## src/rtl/sram_arb_pkg.sv

```systemverilog
// rtl/sram_arb_pkg.sv - shared types for the SRAM port arbiter
package sram_arb_pkg;

  localparam int ARB_ADDR_W = 16;
  localparam int ARB_DATA_W = 8;

  // Which engine owns a command or a returning read word
  typedef enum logic {
    REQ_RC4 = 1'b0,
    REQ_ED  = 1'b1
  } requester_t;

  // One SRAM access as it is registered onto the pins
  typedef struct packed {
    logic                  wen;
    logic [ARB_ADDR_W-1:0] addr;
    logic [ARB_DATA_W-1:0] wdata;
  } mem_cmd_t;

  // Per-stage read tracking entry
  typedef struct packed {
    logic       valid;
    requester_t id;
  } tag_t;

endpackage

```

## src/rtl/rd_tag_pipe.sv

```systemverilog
// rtl/rd_tag_pipe.sv - fixed-latency shift register tracking in-flight read owners
module rd_tag_pipe
  import sram_arb_pkg::*;
#(
  parameter int READ_LAT = 2
) (
  input  logic clk,
  input  logic rst,
  input  tag_t tag_in,
  output tag_t tag_out,
  output logic any_valid
);

  tag_t stage [READ_LAT];

  // Shift tags one stage per cycle; reset drops every in-flight read
  always_ff @(posedge clk) begin
    if (rst) begin
      for (int i = 0; i < READ_LAT; i++) begin
        stage[i] <= '0;
      end
    end else begin
      stage[0] <= tag_in;
      for (int i = 1; i < READ_LAT; i++) begin
        stage[i] <= stage[i-1];
      end
    end
  end

  // Any stage holding a live read keeps the port busy
  always_comb begin
    any_valid = 1'b0;
    for (int i = 0; i < READ_LAT; i++) begin
      any_valid = any_valid | stage[i].valid;
    end
  end

  assign tag_out = stage[READ_LAT-1];

endmodule

```

## src/rtl/sram_port_arbiter.sv

```systemverilog
// rtl/sram_port_arbiter.sv - round-robin share of one SRAM port between RC4 and edge detection
module sram_port_arbiter
  import sram_arb_pkg::*;
#(
  parameter int ADDR_W   = ARB_ADDR_W,
  parameter int DATA_W   = ARB_DATA_W,
  parameter int READ_LAT = 2
) (
  input  logic              clk,
  input  logic              rst,
  input  logic              rc4_req,
  input  logic              rc4_wen,
  input  logic [ADDR_W-1:0] rc4_addr,
  input  logic [DATA_W-1:0] rc4_wdata,
  output logic              rc4_gnt,
  output logic              rc4_rvalid,
  input  logic              ed_req,
  input  logic              ed_wen,
  input  logic [ADDR_W-1:0] ed_addr,
  input  logic [DATA_W-1:0] ed_wdata,
  output logic              ed_gnt,
  output logic              ed_rvalid,
  output logic [DATA_W-1:0] rdata,
  output logic              mem_en,
  output logic              mem_wen,
  output logic [ADDR_W-1:0] mem_addr,
  output logic [DATA_W-1:0] mem_wdata,
  input  logic [DATA_W-1:0] mem_rdata,
  output logic              busy
);

  requester_t last_grant;
  mem_cmd_t   sel_cmd;
  mem_cmd_t   cmd_q;
  requester_t sel_id;
  requester_t id_q;
  logic       mem_en_q;
  logic       any_gnt;
  tag_t       tag_in;
  tag_t       tag_out;
  logic       tags_busy;

  // Round-robin grant: a lone requester wins, a tie goes to whoever did not win last
  always_comb begin
    rc4_gnt = 1'b0;
    ed_gnt  = 1'b0;
    if (!rst) begin
      if (rc4_req && ed_req) begin
        rc4_gnt = (last_grant == REQ_ED);
        ed_gnt  = (last_grant == REQ_RC4);
      end else begin
        rc4_gnt = rc4_req;
        ed_gnt  = ed_req;
      end
    end
  end

  assign any_gnt = rc4_gnt | ed_gnt;

  // Select the granted engine's command for the pin register
  always_comb begin
    sel_cmd = '{wen: rc4_wen, addr: rc4_addr, wdata: rc4_wdata};
    sel_id  = REQ_RC4;
    if (ed_gnt) begin
      sel_cmd = '{wen: ed_wen, addr: ed_addr, wdata: ed_wdata};
      sel_id  = REQ_ED;
    end
  end

  // Remember the last actual winner; reset favours RC4 on the first tie
  always_ff @(posedge clk) begin
    if (rst) begin
      last_grant <= REQ_ED;
    end else if (rc4_gnt) begin
      last_grant <= REQ_RC4;
    end else if (ed_gnt) begin
      last_grant <= REQ_ED;
    end
  end

  // Register the granted command onto the pins; idle cycles keep the old command
  always_ff @(posedge clk) begin
    if (rst) begin
      mem_en_q <= 1'b0;
      cmd_q    <= '0;
      id_q     <= REQ_RC4;
    end else begin
      mem_en_q <= any_gnt;
      if (any_gnt) begin
        cmd_q <= sel_cmd;
        id_q  <= sel_id;
      end
    end
  end

  assign mem_en    = mem_en_q;
  assign mem_wen   = cmd_q.wen;
  assign mem_addr  = cmd_q.addr;
  assign mem_wdata = cmd_q.wdata;

  // A read on the pins enters the tag pipe together with its owner
  assign tag_in = '{valid: mem_en_q & ~cmd_q.wen, id: id_q};

  rd_tag_pipe #(
    .READ_LAT (READ_LAT)
  ) u_tag_pipe (
    .clk       (clk),
    .rst       (rst),
    .tag_in    (tag_in),
    .tag_out   (tag_out),
    .any_valid (tags_busy)
  );

  assign rc4_rvalid = tag_out.valid && (tag_out.id == REQ_RC4);
  assign ed_rvalid  = tag_out.valid && (tag_out.id == REQ_ED);
  assign rdata      = mem_rdata;
  assign busy       = mem_en_q | tags_busy;

endmodule

```

## config.mk

```make
export PLATFORM = asap7
export DESIGN_NAME = sram_port_arbiter
export DESIGN_NICKNAME = d
export VERILOG_FILES = /design/src/rtl/sram_arb_pkg.sv /design/src/rtl/rd_tag_pipe.sv /design/src/rtl/sram_port_arbiter.sv
export SDC_FILE = /design/constraint.sdc
export NUM_CORES = 1
export LEC_CHECK = 0
export ABC_CLOCK_PERIOD_IN_PS = 180
export BUFFER_PORTS_ARGS = -buffer_cell BUFx4_ASAP7_75t_R
export CORE_MARGIN = 1
export CORE_UTILIZATION = 46
export CORNER = BC
export DETAILED_ROUTE_END_ITERATION = 8
export GPL_TIMING_DRIVEN = 0
export PLACE_DENSITY = 0.81
export SLEW_MARGIN = 20
export SYNTH_ARGS = -nofsm -noshare
export SYNTH_HDL_FRONTEND = slang
export SYNTH_HIERARCHICAL = 1
export SYNTH_MINIMUM_KEEP_SIZE = 0
export SYNTH_SLANG_ARGS = --single-unit
```

## constraint.sdc

```tcl
# times in ps, capacitances in fF
create_clock -name clk -period 180 [get_ports clk]
set_clock_uncertainty 20 [all_clocks]
set_input_delay 36 -clock clk [delete_from_list [all_inputs] [get_ports clk]]
set_output_delay 36 -clock clk [all_outputs]
set_load 2 [all_outputs]
```

## asap7_excerpts/config.mk

```make
# Some lines of asap7/config.mk
# A value set with ?= is a default, which the design's own settings replace.
export DONT_USE_CELLS          = *x1p*_ASAP7* *xp*_ASAP7*
export DONT_USE_CELLS          += SDF* ICG*
export PLACE_DENSITY ?= 0.60
export MIN_ROUTING_LAYER       ?= M2
export MIN_CLK_ROUTING_LAYER   ?= M4
export MAX_ROUTING_LAYER       ?= M7
```

## asap7_excerpts/tech.lef

```lef
# Some lines of asap7/lef/asap7_tech_1x_201209.lef
LAYER M2
  TYPE ROUTING ;
  DIRECTION HORIZONTAL ;
  WIDTH 0.018 ;
  PITCH 0.045 0.036 ;
END M2
LAYER M3
  TYPE ROUTING ;
  DIRECTION VERTICAL ;
  PITCH 0.036 ;
  WIDTH 0.018 ;
END M3
LAYER M4
  TYPE ROUTING ;
  DIRECTION HORIZONTAL ;
  PITCH 0.048 ;
  WIDTH 0.024 ;
END M4
LAYER M5
  TYPE ROUTING ;
  DIRECTION VERTICAL ;
  PITCH 0.048 ;
  WIDTH 0.024 ;
END M5
LAYER M6
  TYPE ROUTING ;
  DIRECTION HORIZONTAL ;
  PITCH 0.064 ;
  WIDTH 0.032 ;
END M6
LAYER M7
  TYPE ROUTING ;
  DIRECTION VERTICAL ;
  PITCH 0.064 ;
  WIDTH 0.032 ;
  TYPE ROUTING ;
  DIRECTION VERTICAL ;
END M7
# Some lines of asap7/lef/asap7sc7p5t_28_R_1x_220121a.lef
SITE asap7sc7p5t
  CLASS CORE ;
  SIZE 0.054 BY 0.270 ;
END asap7sc7p5t
```

## asap7_excerpts/setRC.tcl

```tcl
# Some lines of asap7/setRC.tcl
# Resistance in kohm and capacitance in fF, per um of wire. Final timing uses extracted values instead.
set_layer_rc -layer M2 -resistance 4.62311E-02 -capacitance 1.84542E-01
set_layer_rc -layer M3 -resistance 3.63251E-02 -capacitance 1.53955E-01
set_layer_rc -layer M4 -resistance 2.03083E-02 -capacitance 1.89434E-01
set_layer_rc -layer M5 -resistance 1.93005E-02 -capacitance 1.71593E-01
set_layer_rc -layer M6 -resistance 1.18619E-02 -capacitance 1.76146E-01
set_layer_rc -layer M7 -resistance 1.25311E-02 -capacitance 1.47030E-01
set_wire_rc -signal -resistance 3.23151E-02 -capacitance 1.73323E-01
set_wire_rc -clock -resistance 5.13971E-02 -capacitance 1.44549E-01
```

## asap7_excerpts/cells.lib

```liberty
/* An excerpt, not the whole library; the values are those that the flow read. Cells: for some kinds
   of gate, the type with the most instances after synthesis of the first run. It also covers part
   of the worst setup path after synthesis of the first run. Some of that path's arcs have their
   delay table, with only the index points near the path's slews and loads. Where several tables fit
   an arc's edges, the slowest sets its delay; tables that set no delay on this path are left out.
   All files have the units and conditions of the first. Other cells, attributes and tables are
   omitted. */
/* asap7/lib/NLDM/asap7sc7p5t_AO_RVT_FF_nldm_211120.lib.gz */
library (asap7sc7p5t_AO_RVT_FF_nldm_211120) {
  delay_model : table_lookup;
  capacitive_load_unit (1,ff);
  leakage_power_unit : "1pW";
  time_unit : "1ps";
  voltage_unit : "1V";
  nom_temperature : 0;
  nom_voltage : 0.77;
  operating_conditions (PVT_0P77V_0C) {
    process : 1;
    temperature : 0;
    voltage : 0.77;
  }
  lu_table_template (delay_template_7x7_x1) {
    variable_1 : input_net_transition;
    variable_2 : total_output_net_capacitance;
  }
  cell (AO221x2_ASAP7_75t_R) {
    area : 0.16038;
    pin (Y) {
      direction : output;
      function : "(A1 * A2) + (B1 * B2) + (C)";
      timing () {
        related_pin : "C";
        timing_sense : positive_unate;
        timing_type : combinational;
        when : "(A1 * !A2 * !B1 * !B2)";
        cell_rise (delay_template_7x7_x1) {
          index_1 ("5, 10");
          index_2 ("1.44, 2.88, 5.76");
          values ( \
            "15.7891, 18.2479, 22.4939", \
            "17.3737, 19.8283, 24.1346" \
          );
        }
      }
    }
    pin (A1) {
      direction : input;
      capacitance : 0.523944;
    }
    pin (A2) {
      direction : input;
      capacitance : 0.489429;
    }
    pin (B1) {
      direction : input;
      capacitance : 0.570629;
    }
    pin (B2) {
      direction : input;
      capacitance : 0.537131;
    }
    pin (C) {
      direction : input;
      capacitance : 0.533998;
    }
  }
}
/* asap7/lib/NLDM/asap7sc7p5t_INVBUF_RVT_FF_nldm_220122.lib.gz */
library (asap7sc7p5t_INVBUF_RVT_FF_nldm_211120) {
  lu_table_template (delay_template_7x7_x1) {
    variable_1 : input_net_transition;
    variable_2 : total_output_net_capacitance;
  }
  cell (BUFx6f_ASAP7_75t_R) {
    area : 0.1458;
    pin (Y) {
      direction : output;
      function : "A";
      timing () {
        related_pin : "A";
        timing_sense : positive_unate;
        timing_type : combinational;
        cell_rise (delay_template_7x7_x1) {
          index_1 ("5, 10, 20");
          index_2 ("2.88, 5.76, 11.52, 23.04");
          values ( \
            "11.1796, 12.8783, 15.8158, 21.211", \
            "12.7552, 14.4453, 17.3573, 22.7503", \
            "15.2904, 17.0001, 19.9247, 25.3504" \
          );
        }
      }
    }
    pin (A) {
      direction : input;
      capacitance : 1.33316;
    }
  }
  cell (INVx1_ASAP7_75t_R) {
    area : 0.04374;
    leakage_power () {
      value : 32.6162;
    }
    pin (Y) {
      direction : output;
      function : "!A";
    }
    pin (A) {
      direction : input;
      capacitance : 0.683716;
    }
  }
  cell (INVx6_ASAP7_75t_R) {
    area : 0.11664;
    pin (Y) {
      direction : output;
      function : "!A";
      timing () {
        related_pin : "A";
        timing_sense : negative_unate;
        timing_type : combinational;
        cell_rise (delay_template_7x7_x1) {
          index_1 ("20, 40, 80");
          index_2 ("5.76, 11.52");
          values ( \
            "9.58456, 13.2167", \
            "12.6889, 17.5425", \
            "16.9964, 23.512" \
          );
        }
      }
    }
    pin (A) {
      direction : input;
      capacitance : 3.86653;
    }
  }
}
/* asap7/lib/NLDM/asap7sc7p5t_OA_RVT_FF_nldm_211120.lib.gz */
library (asap7sc7p5t_OA_RVT_FF_nldm_211120) {
  lu_table_template (delay_template_7x7_x1) {
    variable_1 : input_net_transition;
    variable_2 : total_output_net_capacitance;
  }
  cell (OAI21x1_ASAP7_75t_R) {
    area : 0.11664;
    pin (Y) {
      direction : output;
      function : "(!A1 * !A2) + (!B)";
      timing () {
        related_pin : "B";
        timing_sense : negative_unate;
        timing_type : combinational;
        when : "(!A1 * A2)";
        cell_fall (delay_template_7x7_x1) {
          index_1 ("5, 10");
          index_2 ("2.88, 5.76, 11.52");
          values ( \
            "10.8912, 16.7177, 28.2227", \
            "12.2977, 18.1639, 29.6751" \
          );
        }
      }
    }
    pin (A1) {
      direction : input;
      capacitance : 1.23921;
    }
    pin (A2) {
      direction : input;
      capacitance : 1.07892;
    }
    pin (B) {
      direction : input;
      capacitance : 1.37889;
    }
  }
}
/* asap7/lib/NLDM/asap7sc7p5t_SIMPLE_RVT_FF_nldm_211120.lib.gz */
library (asap7sc7p5t_SIMPLE_RVT_FF_nldm_250407) {
  lu_table_template (delay_template_7x7) {
    variable_1 : input_net_transition;
    variable_2 : total_output_net_capacitance;
  }
  cell (AND2x2_ASAP7_75t_R) {
    area : 0.08748;
    pin (Y) {
      direction : output;
      function : "(A * B)";
      timing () {
        related_pin : "B";
        timing_sense : positive_unate;
        timing_type : combinational;
        cell_rise (delay_template_7x7) {
          index_1 ("5, 10");
          index_2 ("1.44, 2.88, 5.76");
          values ( \
            "14.5526, 17.064, 21.3821", \
            "16.0074, 18.5079, 22.8394" \
          );
        }
      }
    }
    pin (A) {
      direction : input;
      capacitance : 0.565527;
    }
    pin (B) {
      direction : input;
      capacitance : 0.577011;
    }
  }
  cell (AND3x1_ASAP7_75t_R) {
    area : 0.08748;
    cell_leakage_power : 64.4823;
    leakage_power () {
      value : 64.4823;
    }
    pin (Y) {
      direction : output;
      function : "(A * B * C)";
    }
    pin (A) {
      direction : input;
      capacitance : 0.653322;
    }
    pin (B) {
      direction : input;
      capacitance : 0.612447;
    }
    pin (C) {
      direction : input;
      capacitance : 0.645417;
    }
  }
}
/* asap7/lib/NLDM/asap7sc7p5t_SEQ_RVT_FF_nldm_220123.lib */
library (asap7sc7p5t_SEQ_RVT_FF_nldm_220123) {
  cell (DFFHQNx1_ASAP7_75t_R) {
    area : 0.2916;
    leakage_power () {
      value : 150.698;
    }
    pin (QN) {
      direction : output;
      function : "IQN";
    }
    pin (CLK) {
      direction : input;
      capacitance : 0.52201;
    }
    pin (D) {
      direction : input;
      capacitance : 0.62135;
    }
    ff (IQN,IQNN) {
      clocked_on : "CLK";
      next_state : "!D";
    }
  }
}
```

# After elaboration in Yosys (flattened, before gate mapping)
# Memories as Yosys holds them, arrays and structs flattened.
# Cells that the tools add are included.
# W data, S select, Z words.
# totals
register_bits,28
ramBits,4
inputBits,62
output_inout_bits,39
word_cells,33
memories,1
# mem_list
memory,words,word_bits,rd,rd_clocked_by_memory_dff,write_ports,line_no,rtl
u_tag_pipe.stage,2,2,2,0,2,rd_tag_pipe.sv:14,tag_t stage [READ_LAT];
# classes
mux,13
bitwise,9
n_reduce_logical,4
# op_table
cell,n
$mux W25,1
$mux W1,10
$or A1 B1 Y1,5
$mux W2,2
$logic_and A1 B1 Y1,3
$not A1 Y1,3
$reduce_bool A2 Y1,1
$and A1 B1 Y1,1

# Logic depth before layout (Yosys ltp)
# Gate-level depths: netlist of the first run.
# logic_depth
depth_word,5
depth_mapped,7
depth_no_buf,6

# Hierarchy
# Netlist of the first run, hierarchy kept.
# modules_own_cells
module,n_inst,cells_per_inst,area_each_um2
sram_port_arbiter,1,168,21.564
rd_tag_pipe,1,14,2.012

# Least setup slack after synthesis of the first run
# Ideal clock, no wire load.
# synth_path
kind,input to register
from,input rst
to,"register cmd_q, in the netlist mem_addr[10]"
arrival_ps,135.8
required_time_ps,144.7
setup_slack_ps,8.9
cell_stages,7
cell_sequence,INVx4 > AND2x4 > OAI21x1 > INVx6 > BUFx6f > AND2x2 > AO221x2
# synth_via
elab_chain_len,2
# synth_rtl
item,line_no,rtl
start: declaration,sram_port_arbiter.sv:10,"input logic rst,"
$mux W1,sram_port_arbiter.sv:47,if (!rst) begin
$mux W25 or $or A1 B1 Y1 (tied branches),"sram_port_arbiter.sv:64, sram_port_arbiter.sv:58",
end signal: assignment,sram_port_arbiter.sv:90,cmd_q <= sel_cmd;
end: declaration,sram_port_arbiter.sv:34,mem_cmd_t cmd_q;
# Several ways; a longest one is shown, not always the timed one.
# A chain may end at the register's enable or synchronous reset.

# Final worst setup path of the first run
# layout_path
from,register last_grant
to,output ed_gnt
# layout_via
elab_chain_len,3
# layout_rtl
item,line_no,rtl
start: declaration,sram_port_arbiter.sv:32,requester_t last_grant;
start signal: assignment,sram_port_arbiter.sv:73,last_grant <= REQ_ED;
start signal: assignment,sram_port_arbiter.sv:75,last_grant <= REQ_RC4;
start signal: assignment,sram_port_arbiter.sv:77,last_grant <= REQ_ED;
$not A1 Y1,sram_port_arbiter.sv:50,ed_gnt = (last_grant == REQ_RC4);
$mux W1,sram_port_arbiter.sv:48,if (rc4_req && ed_req) begin
$mux W1,sram_port_arbiter.sv:47,
end: declaration,sram_port_arbiter.sv:21,"output logic ed_gnt,"
# Every way passes these cells.

# Use of the excerpt's cells after synthesis of the first run
# synth_cells_by_type
lib_cell,n,total_area_um2
DFFHQNx1,32,9.331
INVx1,31,1.356
AND3x1,25,2.187
AND2x2,22,1.925
AO221x2,19,3.047
OAI21x1,2,0.233
BUFx6f,1,0.146
INVx6,1,0.117
types not in the excerpt (10),49,5.234
all cells,182,23.576

# Slew, load and delay along the worst setup path after synthesis of the first run
# Ideal clock, no wire load.
# synth_launch
kind,input to register
input_arrival_ps,36.0
# synth_path_arcs
lib_cell,arc,edge_in_out,input_slew_ps,fanout,load_cap_fF,cell_delay_ps
INVx4,A->Y,fall->rise,0.0,10,6.53,5.7
AND2x4,B->Y,rise->rise,10.5,1,1.38,14.3
OAI21x1,B->Y,rise->fall,6.1,8,7.68,20.9
INVx6,A->Y,fall->rise,38.8,8,7.39,13.8
BUFx6f,A->Y,rise->rise,16.8,10,5.76,16.2
AND2x2,B->Y,rise->rise,9.4,1,0.53,14.2
AO221x2,C->Y,rise->rise,5.8,1,0.62,14.6
# synth_capture
arrival_ps,135.8
required_time_ps,144.7
setup_slack_ps,8.9

==> results of run 1 <==
repair_timing:
action / in CTS / in global routing
setup buffers: 6 / 2
resized for setup: 6 / 10
endpoints found under the hold margin: 3 / 0
endpoints found under the setup margin: 5 / 5
pin swaps: 5 / 5
hold buffers: 3 / 0
worst max path at each step:
stage / from / endpoint / slack (ps)
finish: last_grant$_SDFFE_PP1P_ / ed_gnt / -13
global route: last_grant$_SDFFE_PP1P_ / ed_gnt / -20
CTS: last_grant$_SDFFE_PP1P_ / rc4_gnt / -19
detailed placement: rst / ed_gnt / -41
global placement: rst / ed_gnt / -41
floorplan: rst / mem_addr[10]$_SDFFE_PP0P_ / 9
sequential cells by signal, indices dropped and copies added, names as in the netlist:
register,flops
last_grant,1
u_tag_pipe/stage,4
id_q,1
mem_wen,1
mem_addr,16
mem_wdata,8
mem_en,1
final cells by class:
type | instances | area (um2)
Timing Repair Buffer | 103 | 10.5
Clock buffer | 8 | 0.948
Buffer | 18 | 1.53
Tap cell | 52 | 1.52
Inverter | 34 | 1.62
Multi-Input combinational cell | 95 | 10.8
Fill cell | 268 | 13.7
Sequential cell | 32 | 9.33
metal layers:
| metal | share of wire (%) | track usage, % |
|---|---|---|
| M6 | 0 | 0 |
| M2 | 39 | 17.7 |
| M7 | 0 | 0 |
| M5 | 6.3 | 4.00 |
| M4 | 13 | 5.84 |
| M3 | 42 | 13.9 |
power by group through the flow:
stage	Clock, mW	Sequential, mW	Combinational, mW
2_1_floorplan	0	0.311	0.105
3_3_place_gp	0	0.311	0.201
3_5_place_dp	0	0.311	0.202
4_1_cts	0.222	0.301	0.210
5_1_grt	0.231	0.302	0.219
6_report	0.220	0.301	0.211
layout by cell type, fill, tap and decap left out, drive strengths merged:
| cell type | n |
|---|---|
| INV | 34 |
| OR2 | 2 |
| NOR2 | 4 |
| DFFHQN | 32 |
| OA21 | 2 |
| AND3 | 25 |
| AND2 | 34 |
| OAI21 | 2 |
| AO221 | 25 |
| BUF | 129 |
| NAND2 | 1 |
worst min-delay path, delay by kind of cell:
| kind | cells | cell delay, ps |
|---|---|---|
| buffers and inverters | 2 | 25 |
| and+or+nand+nor | 1 | 12 |
kinds of logic (layout without fill, tap and decap cells):
logic type | count (synthesis) | after routing | synth area share (%)
and+or+nand+nor | 66 | 66 | 27.5
buffers and inverters | 55 | 163 | 14.5
DFF | 32 | 32 | 39.6
AOI/OAI and AO/OA | 29 | 29 | 18.5
per-stage QoR:
stage	setup WS (ps)	setup TNS, ps
2_1_floorplan	8.92	0
3_3_place_gp	-40.7	-694
3_5_place_dp	-40.7	-700
4_1_cts	-18.7	-33.3
5_1_grt	-20.1	-96.1
6_report	-13.0	-25.8
==> flow_summary.toml, run 1 <==
[worst_hold_path]
min_from = "rst"
hold_end = "u_tag_pipe/stage[0][0]$_SDFF_PP0_"
holdPathStages = 3
hold_path_class = "primary input to register"

[die]
fp.dieW_um = 9.16
dieArea_um2 = 83.9
die_y_um = 9.16
ioPinCount = 101
rows = 26
coreArea_um2 = 50.0
initial_utilization_pct = 47.1

[drt]
drt_iter0_drc = 66
wl_m2_um = 214
vias = 1965
drc = 0
first_pass_iters = 3
drt-total-wl_um = 552
route.m4.wl_um = 69
avgRoutedWirePerCell_um = 1.61
ant_nets = 0
wl_m3_um = 232
viasPerCell = 5.75

[placed_design]
dp.cells = 326
postPlaceCellArea_um2 = 34.5
hpwl_um = 421
port_buffers = 92
gp_congestion = 0.530

[worst_setup_path]
r2r_end = "mem_addr[11]$_SDFFE_PP0P_"
end_kind = "output port"
worstPathRequired_ps = 124
path_delay_family = "flip-flops"
path_max_fanout = 3
worst-path-buf-inv = 3
critical-path-slowest-cell = "DFFHQNx1"
critPathKind = "register to output port"
crit_chain = "BUFx3, OAI21x1, INVx6, BUFx6f"
reg2reg_slack_ps = 0.3
rr_worst_depth = 7
worst-path-stages = 4
r2r_start = "last_grant$_SDFFE_PP1P_"
cp.arrival_ps = 137
start_kind = "register"
cp_slowest_stage_delay_ps = 41

[global_routing]
grt_max_degree = 11
first_global_vias = 1883
grt_util_all_layers_pct = 8.35
grt_pass1_wl_um = 893
overflow = 0

[power]
power.share.sequential_pct = 41.1
power_switching_mw = 0.179
vdd_drop_max_uv = 4640
pwr-share-comb_pct = 28.8
fin_total_pwr_mw = 0.732
power.density_nw_per_um2 = 20200
sw_frac_of_total_pct = 24.5
cellLeakagePower_nw = 24.2
p_int_mw = 0.552
clockPowerShare_pct = 30.1

[synth]
netlist-cell-type-count = 18
synth_ff_type = "DFFHQNx1"
synth_top_cell_by_area = "DFFHQNx1"
yosysSeqAreaShare_pct = 39.6
yosysMostFrequentCell = "DFFHQNx1"
synth_area_um2 = 23.6
syn-num-nets = 244
synth_top_area_share_pct = 39.6
yosysWarnings = 33
async_reset_ff_share_pct = 0
synth-seq-cells = 32
netlist_instances = 182
synth.avg_cell_area_um2 = 0.130
synth_common_cells = "DFFHQNx1, INVx1, AND3x1"
synth_area_leaders = "DFFHQNx1, AO221x2, AND3x1, AND2x2, AND2x4"

[sta]
min_period_ps = 193
fmax_mhz = 5180
drv_slew = 0
setup_viol = 2
maxSlewHeadroom_pct = 88.9
worst_pin_slew_ps = 35.7
hold_ws_ps = 2.75
rsz0062_at_grt = "true"
finalHoldViolations = 0
setup_ws_ps = -13.0
period_share_pct = 107

[cts]
cts_sinks = 32
cts_tree = "done"
cts_root_buf = "BUFx2"
clk_path_buf_depth = 2
clk_latency_ps = 37
clk_pin_slew_ps = 23
cts_max_level = 2
cts_buffers = 5

[cells_and_area]
num_antenna_cells = 0
area_delta_synth_final_pct = 54.0
design_area_um2 = 36.3
fin_cells = 342
fin_util_pct = 72.6
nets = 351
drive_above_1_share_pct = 65.2

[run_status]
status = "complete, but fails checks"
failed_checks = "negative setup slack"

[flow_run]
drv_cap = 0
Note: power is estimated with default switching activity, not from simulation.
==> run 2: changes to the inputs <==
--- a/config.mk
+++ b/config.mk
@@ -7,6 +7,7 @@
 export LEC_CHECK = 0
 export ABC_CLOCK_PERIOD_IN_PS = 180
 export BUFFER_PORTS_ARGS = -buffer_cell BUFx4_ASAP7_75t_R
+export CORE_ASPECT_RATIO = 1.4
 export CORE_MARGIN = 1
 export CORE_UTILIZATION = 46
 export CORNER = BC
==> run 2 against run 1 <==
The run still ends with negative setup slack unresolved. Worst setup slack worse by 2.2 ps. Flip-flop and latch count stayed put. Die area is 0.47% higher. Critical endpoint is now rc4_gnt. Critical path type unchanged. Via count is 0.71% higher. Combinational power is 2% higher. Worst hold slack better by 0.89 ps. Cell area is 1.3% higher. Fmax is 1.1% lower.
==> flow_summary.toml, run 2 (synthesized netlist as in run 1, its figures left out) <==
[drt]
first_pass_iters = 4
wl_m2_um = 192
viasPerCell = 5.59
drt_iter0_drc = 52
ant_nets = 0
wl_m3_um = 268
vias = 1979
drt-total-wl_um = 579
route.m4.wl_um = 55
drc = 0
avgRoutedWirePerCell_um = 1.64

[sta]
rsz0062_at_grt = "true"
hold_ws_ps = 3.65
drv_slew = 0
min_period_ps = 195
fmax_mhz = 5120
setup_viol = 2
maxSlewHeadroom_pct = 88.7
worst_pin_slew_ps = 36.2
fin_setup_tns_ps = -30.2
finalHoldViolations = 0
period_share_pct = 108
setup_ws_ps = -15.2

[worst_setup_path]
worstPathRequired_ps = 124
cpMostUsedCell = "AND2x2"
r2r_end = "mem_addr[14]$_SDFFE_PP0P_"
end_kind = "output port"
path_delay_family = "simple AND/OR/NAND/NOR gates"
cp_slowest_stage_delay_ps = 44
rr_worst_depth = 7
critPathCapture = "rc4_gnt"
crit_chain = "AND2x2, NOR2x1, AND2x2, BUFx6f"
r2r_start = "last_grant$_SDFFE_PP1P_"
worst-path-buf-inv = 1
critPathKind = "register to output port"
cp.arrival_ps = 139
reg2reg_slack_ps = 1
worst-path-stages = 4
start_kind = "register"
path_max_fanout = 3
crit_path_start = "last_grant$_SDFFE_PP1P_"
critical-path-slowest-cell = "DFFHQNx1"

[cells_and_area]
fin_cells = 354
num_antenna_cells = 0
layout_commonest_cell = "BUFx4"
nets = 354
drive_above_1_share_pct = 65.8
fin_util_pct = 73.3
design_area_um2 = 36.8
area_delta_synth_final_pct = 56.0
nFillCells = 261
final_cell_mix = "BUFx4, DFFHQNx1, INVx1"
seq_area_um2 = 9.33
largest_reg_flops = 16
multi_input_area_um2 = 10.8

[die]
fp.dieW_um = 8.05
ioPinCount = 101
die_y_um = 10.5
coreArea_um2 = 50.2
dieArea_um2 = 84.3
initial_utilization_pct = 47.0
rows = 31

[power]
sw_frac_of_total_pct = 26.2
cellLeakagePower_nw = 24.4
vdd_drop_max_uv = 3960
clockPowerShare_pct = 23.0
power.density_nw_per_um2 = 18300
power.share.sequential_pct = 44.9
fin_total_pwr_mw = 0.672
power_switching_mw = 0.176
pwr-share-comb_pct = 32.2
p_int_mw = 0.496

[worst_hold_path]
hold_path_class = "primary input to register"
min_from = "rst"

[placed_design]
port_buffers = 92
hpwl_um = 451
dp.cells = 336
postPlaceCellArea_um2 = 34.8
gp_congestion = 0.502
dpl_worst_slack_ps = -42.1

[cts]
cts_max_level = 2
clk_path_buf_depth = 2
cts_buffers = 5
clk_latency_ps = 37
cts_root_buf = "BUFx2"
cts_tree = "done"
cts_sinks = 32
clk_pin_slew_ps = 21

[run_status]
failed_checks = "negative setup slack"
status = "complete, but fails checks"

[global_routing]
first_global_vias = 2009
overflow = 0
grt_util_all_layers_pct = 8.42
grt_pass1_wl_um = 888
grt_max_degree = 11

[flow_run]
drv_cap = 0
run 2: timing repair:
| action | 4_1_cts | 5_1_grt |
|---|---|---|
| pin swaps | 5 | 7 |
| gates resized for setup | 4 | 19 |
| setup buffers | 7 | 4 |
| hold buffers | 2 | 1 |
| endpoints found under the hold margin | 3 | 1 |
| setup endpoints to repair | 5 | 5 |
| cloned | 0 | 0 |
run 2: cell type report:
cell class / instances / share of cell area, %
Timing Repair Buffer: 106 / 29.7
Multi-Input combinational cell: 95 / 29.4
Sequential cell: 32 / 25.4
Tap cell: 62 / 4.91
Buffer: 18 / 4.48
Inverter: 34 / 4.44
Clock buffer: 7 / 1.63
run 2: worst min-delay path by stage:
stage	cells past startpoint	end	slack, ps
floorplan	1	u_tag_pipe/stage[0][2]$_SDFF_PP0_	11
global placement	1	u_tag_pipe/stage[0][2]$_SDFF_PP0_	13
detailed placement	1	u_tag_pipe/stage[0][2]$_SDFF_PP0_	14
CTS	3	last_grant$_SDFFE_PP1P_	0.6
global route	3	u_tag_pipe/stage[0][0]$_SDFF_PP0_	1
finish	3	u_tag_pipe/stage[0][0]$_SDFF_PP0_	4
run 2: power by group through the flow:
| stage | registers (mW) | clock network (mW) | logic [mW] |
|---|---|---|---|
| 2_1_floorplan | 0.311 | 0 | 0.105 |
| 3_3_place_gp | 0.311 | 0 | 0.201 |
| 3_5_place_dp | 0.311 | 0 | 0.203 |
| 4_1_cts | 0.301 | 0.156 | 0.208 |
| 5_1_grt | 0.302 | 0.164 | 0.224 |
| 6_report | 0.301 | 0.154 | 0.216 |
run 2: worst register-to-register path, stage delays in order, from the launching register on:
cell      delay, ps
DFFHQNx1         44
BUFx3            17
OAI21x1          18
INVx6             9
BUFx3            15
BUFx6f           16
AND2x4           16
AO221x2          24
run 2: routing by layer:
| layer | part of all wire, % | vias up | GRT usage, % |
|---|---|---|---|
| M1 | - | 813 | - |
| M4 | 9.5 | 55 | 3.91 |
| M3 | 46 | 130 | 16.4 |
| M6 | 0 | 0 | 0 |
| M2 | 33 | 981 | 15.1 |
| M5 | 11 | 0 | 6.25 |
| M7 | 0 | - | 0 |
==> run 3: changes to the inputs <==
--- a/config.mk
+++ b/config.mk
@@ -14,6 +14,7 @@
 export DETAILED_ROUTE_END_ITERATION = 8
 export GPL_TIMING_DRIVEN = 0
 export PLACE_DENSITY = 0.81
+export REMOVE_ABC_BUFFERS = 1
 export SLEW_MARGIN = 20
 export SYNTH_ARGS = -nofsm -noshare
 export SYNTH_HDL_FRONTEND = slang
==> run 3 against run 2 <==
The flow still finishes with violations (negative setup slack). Final cell count decreased by 8.2%. Register-to-register slack better by 4 ps. Fmax increased by 2.2%. Die area is the same. Total power fell by 8.1%. Routed wire length fell by 4.0%. Sequential share of layout area is 2.1 points higher. Flip-flop and latch count stayed put.
==> flow_summary.toml, run 3 (synthesized netlist as in run 1, its figures left out) <==
[cts]
clk_latency_ps = 36
cts_buffers = 5
cts_max_level = 2
cts_tree = "done"
cts_sinks = 32
clk_path_buf_depth = 2
clk_pin_slew_ps = 19
cts_root_buf = "BUFx2"

[power]
power_switching_mw = 0.165
cellLeakagePower_nw = 21.8
power.density_nw_per_um2 = 18200
clockPowerShare_pct = 19.6
pwr-share-comb_pct = 31.6
vdd_drop_max_uv = 3140
power.share.sequential_pct = 48.8
p_int_mw = 0.452
sw_frac_of_total_pct = 26.8

[die]
die_y_um = 10.5
coreArea_um2 = 50.2
rows = 31
initial_utilization_pct = 47.0
ioPinCount = 101
dieArea_um2 = 84.3
fp.dieW_um = 8.05

[worst_setup_path]
end_kind = "output port"
cp_slowest_stage_delay_ps = 40
rr_worst_depth = 6
start_kind = "register"
cpMostUsedCell = "AND2x2"
critPathKind = "register to output port"
reg2reg_slack_ps = 5
r2r_start = "last_grant$_SDFFE_PP1P_"
path_max_fanout = 2
worstPathRequired_ps = 124
r2r_end = "mem_wen$_SDFFE_PP0P_"
crit_chain = "AND2x2, NOR2x1, AND2x2, BUFx6f"
critical-path-slowest-cell = "DFFHQNx1"
cp.arrival_ps = 135

[cells_and_area]
multi_input_area_um2 = 11.0
seq_area_um2 = 9.33
final_cell_mix = "BUFx4, DFFHQNx1, INVx1"
fin_util_pct = 67.6
nFillCells = 283
num_antenna_cells = 0
nets = 327
drive_above_1_share_pct = 61.6
area_delta_synth_final_pct = 43.9
largest_reg_flops = 16
layout_commonest_cell = "BUFx4"

[flow_run]
drv_cap = 0

[sta]
min_period_ps = 191
maxSlewHeadroom_pct = 74.6
worst_pin_slew_ps = 81.4
rsz0062_at_grt = "true"
fmax_mhz = 5240
finalHoldViolations = 0
setup_ws_ps = -11.0
period_share_pct = 106
drv_slew = 0
setup_viol = 2
hold_ws_ps = 3.65

[run_status]
status = "complete, but fails checks"
failed_checks = "negative setup slack"

[global_routing]
grt_util_all_layers_pct = 8.45
overflow = 0
grt_max_degree = 28
grt_pass1_wl_um = 890
first_global_vias = 2007

[drt]
avgRoutedWirePerCell_um = 1.71
first_pass_iters = 4
viasPerCell = 5.74
ant_nets = 0
drt_iter0_drc = 70
drc = 0
drt-total-wl_um = 556
vias = 1864

[placed_design]
port_buffers = 84
gp_congestion = 0.509
hpwl_um = 364

[worst_hold_path]
holdPathStages = 3
hold_end = "last_grant$_SDFFE_PP1P_"
min_from = "rc4_req"
hold_path_class = "primary input to register"
-- run 3: through the flow --
stage / TNS [ps] / cells / worst slack, ps / area (um2) / power [mW]
after global routing: -35.0 / 325 / -17.9 / 33.9 / 0.634
after floorplan: -729 / 161 / -29.5 / 21.8 / 0.402
final: -21.9 / 325 / -11.0 / 33.9 / 0.617
after CTS: -22.5 / 324 / -12.3 / 33.8 / 0.617
after detailed placement: -2156 / 307 / -95.3 / 32.2 / 0.494
after global placement: -2193 / 307 / -97.2 / 32.2 / 0.493
-- run 3: what timing repair did --
item | in CTS | in global routing
endpoints found under the setup margin | 28 | 11
setup buffers | 7 | 1
pin swaps | 3 | 6
cloned | 3 | 0
hold buffers | 2 | 0
endpoints found under the hold margin | 3 | 0
resized for setup | 8 | 4
-- run 3: cell type report --
cell class                 instances  area share [%]
timing repair inverter             2           0.559
timing repair buffer              94            28.1
tap                               62            5.33
inverter                          34            4.94
clock buffer                       5            1.07
multi-input combinational         96            32.4
sequential                        32            27.5
-- run 3: power by group through the flow --
stage          sequential [mW]  combinational [mW]  clock (mW)
2_1_floorplan            0.311              0.0912           0
3_3_place_gp             0.311               0.182           0
3_5_place_dp             0.311               0.183           0
4_1_cts                  0.301               0.195       0.120
5_1_grt                  0.302               0.203       0.129
6_report                 0.301               0.195       0.121
-- run 3: critical path, delay by kind of cell (launching register included) --
kind | cells | cell delay, ps
simple gates | 3 | 47
flops | 1 | 40
buf+inv | 1 | 12
-- run 3: per-layer routing --
layer | routed length [um] | share of wire (%) | GRT usage (%)
M7 | 0 | 0 | 0
M4 | 46 | 8.3 | 3.09
M2 | 179 | 32 | 14.2
M5 | 62 | 11 | 6.25
M6 | 3 | 0.54 | 0.843
M3 | 264 | 47 | 17.6
-- run 3: worst max-delay path by stage --
stage | startpoint | endpoint | slack [ps] | cells past startpoint
2_1_floorplan | rst | mem_addr[10]$_SDFFE_PP0P_ | -29 | 6
6_report | last_grant$_SDFFE_PP1P_ | rc4_gnt | -11 | 4
3_5_place_dp | rst | ed_gnt | -95 | 6
3_3_place_gp | rst | ed_gnt | -97 | 6
4_1_cts | last_grant$_SDFFE_PP1P_ | rc4_gnt | -12 | 4
5_1_grt | last_grant$_SDFFE_PP1P_ | rc4_gnt | -18 | 4
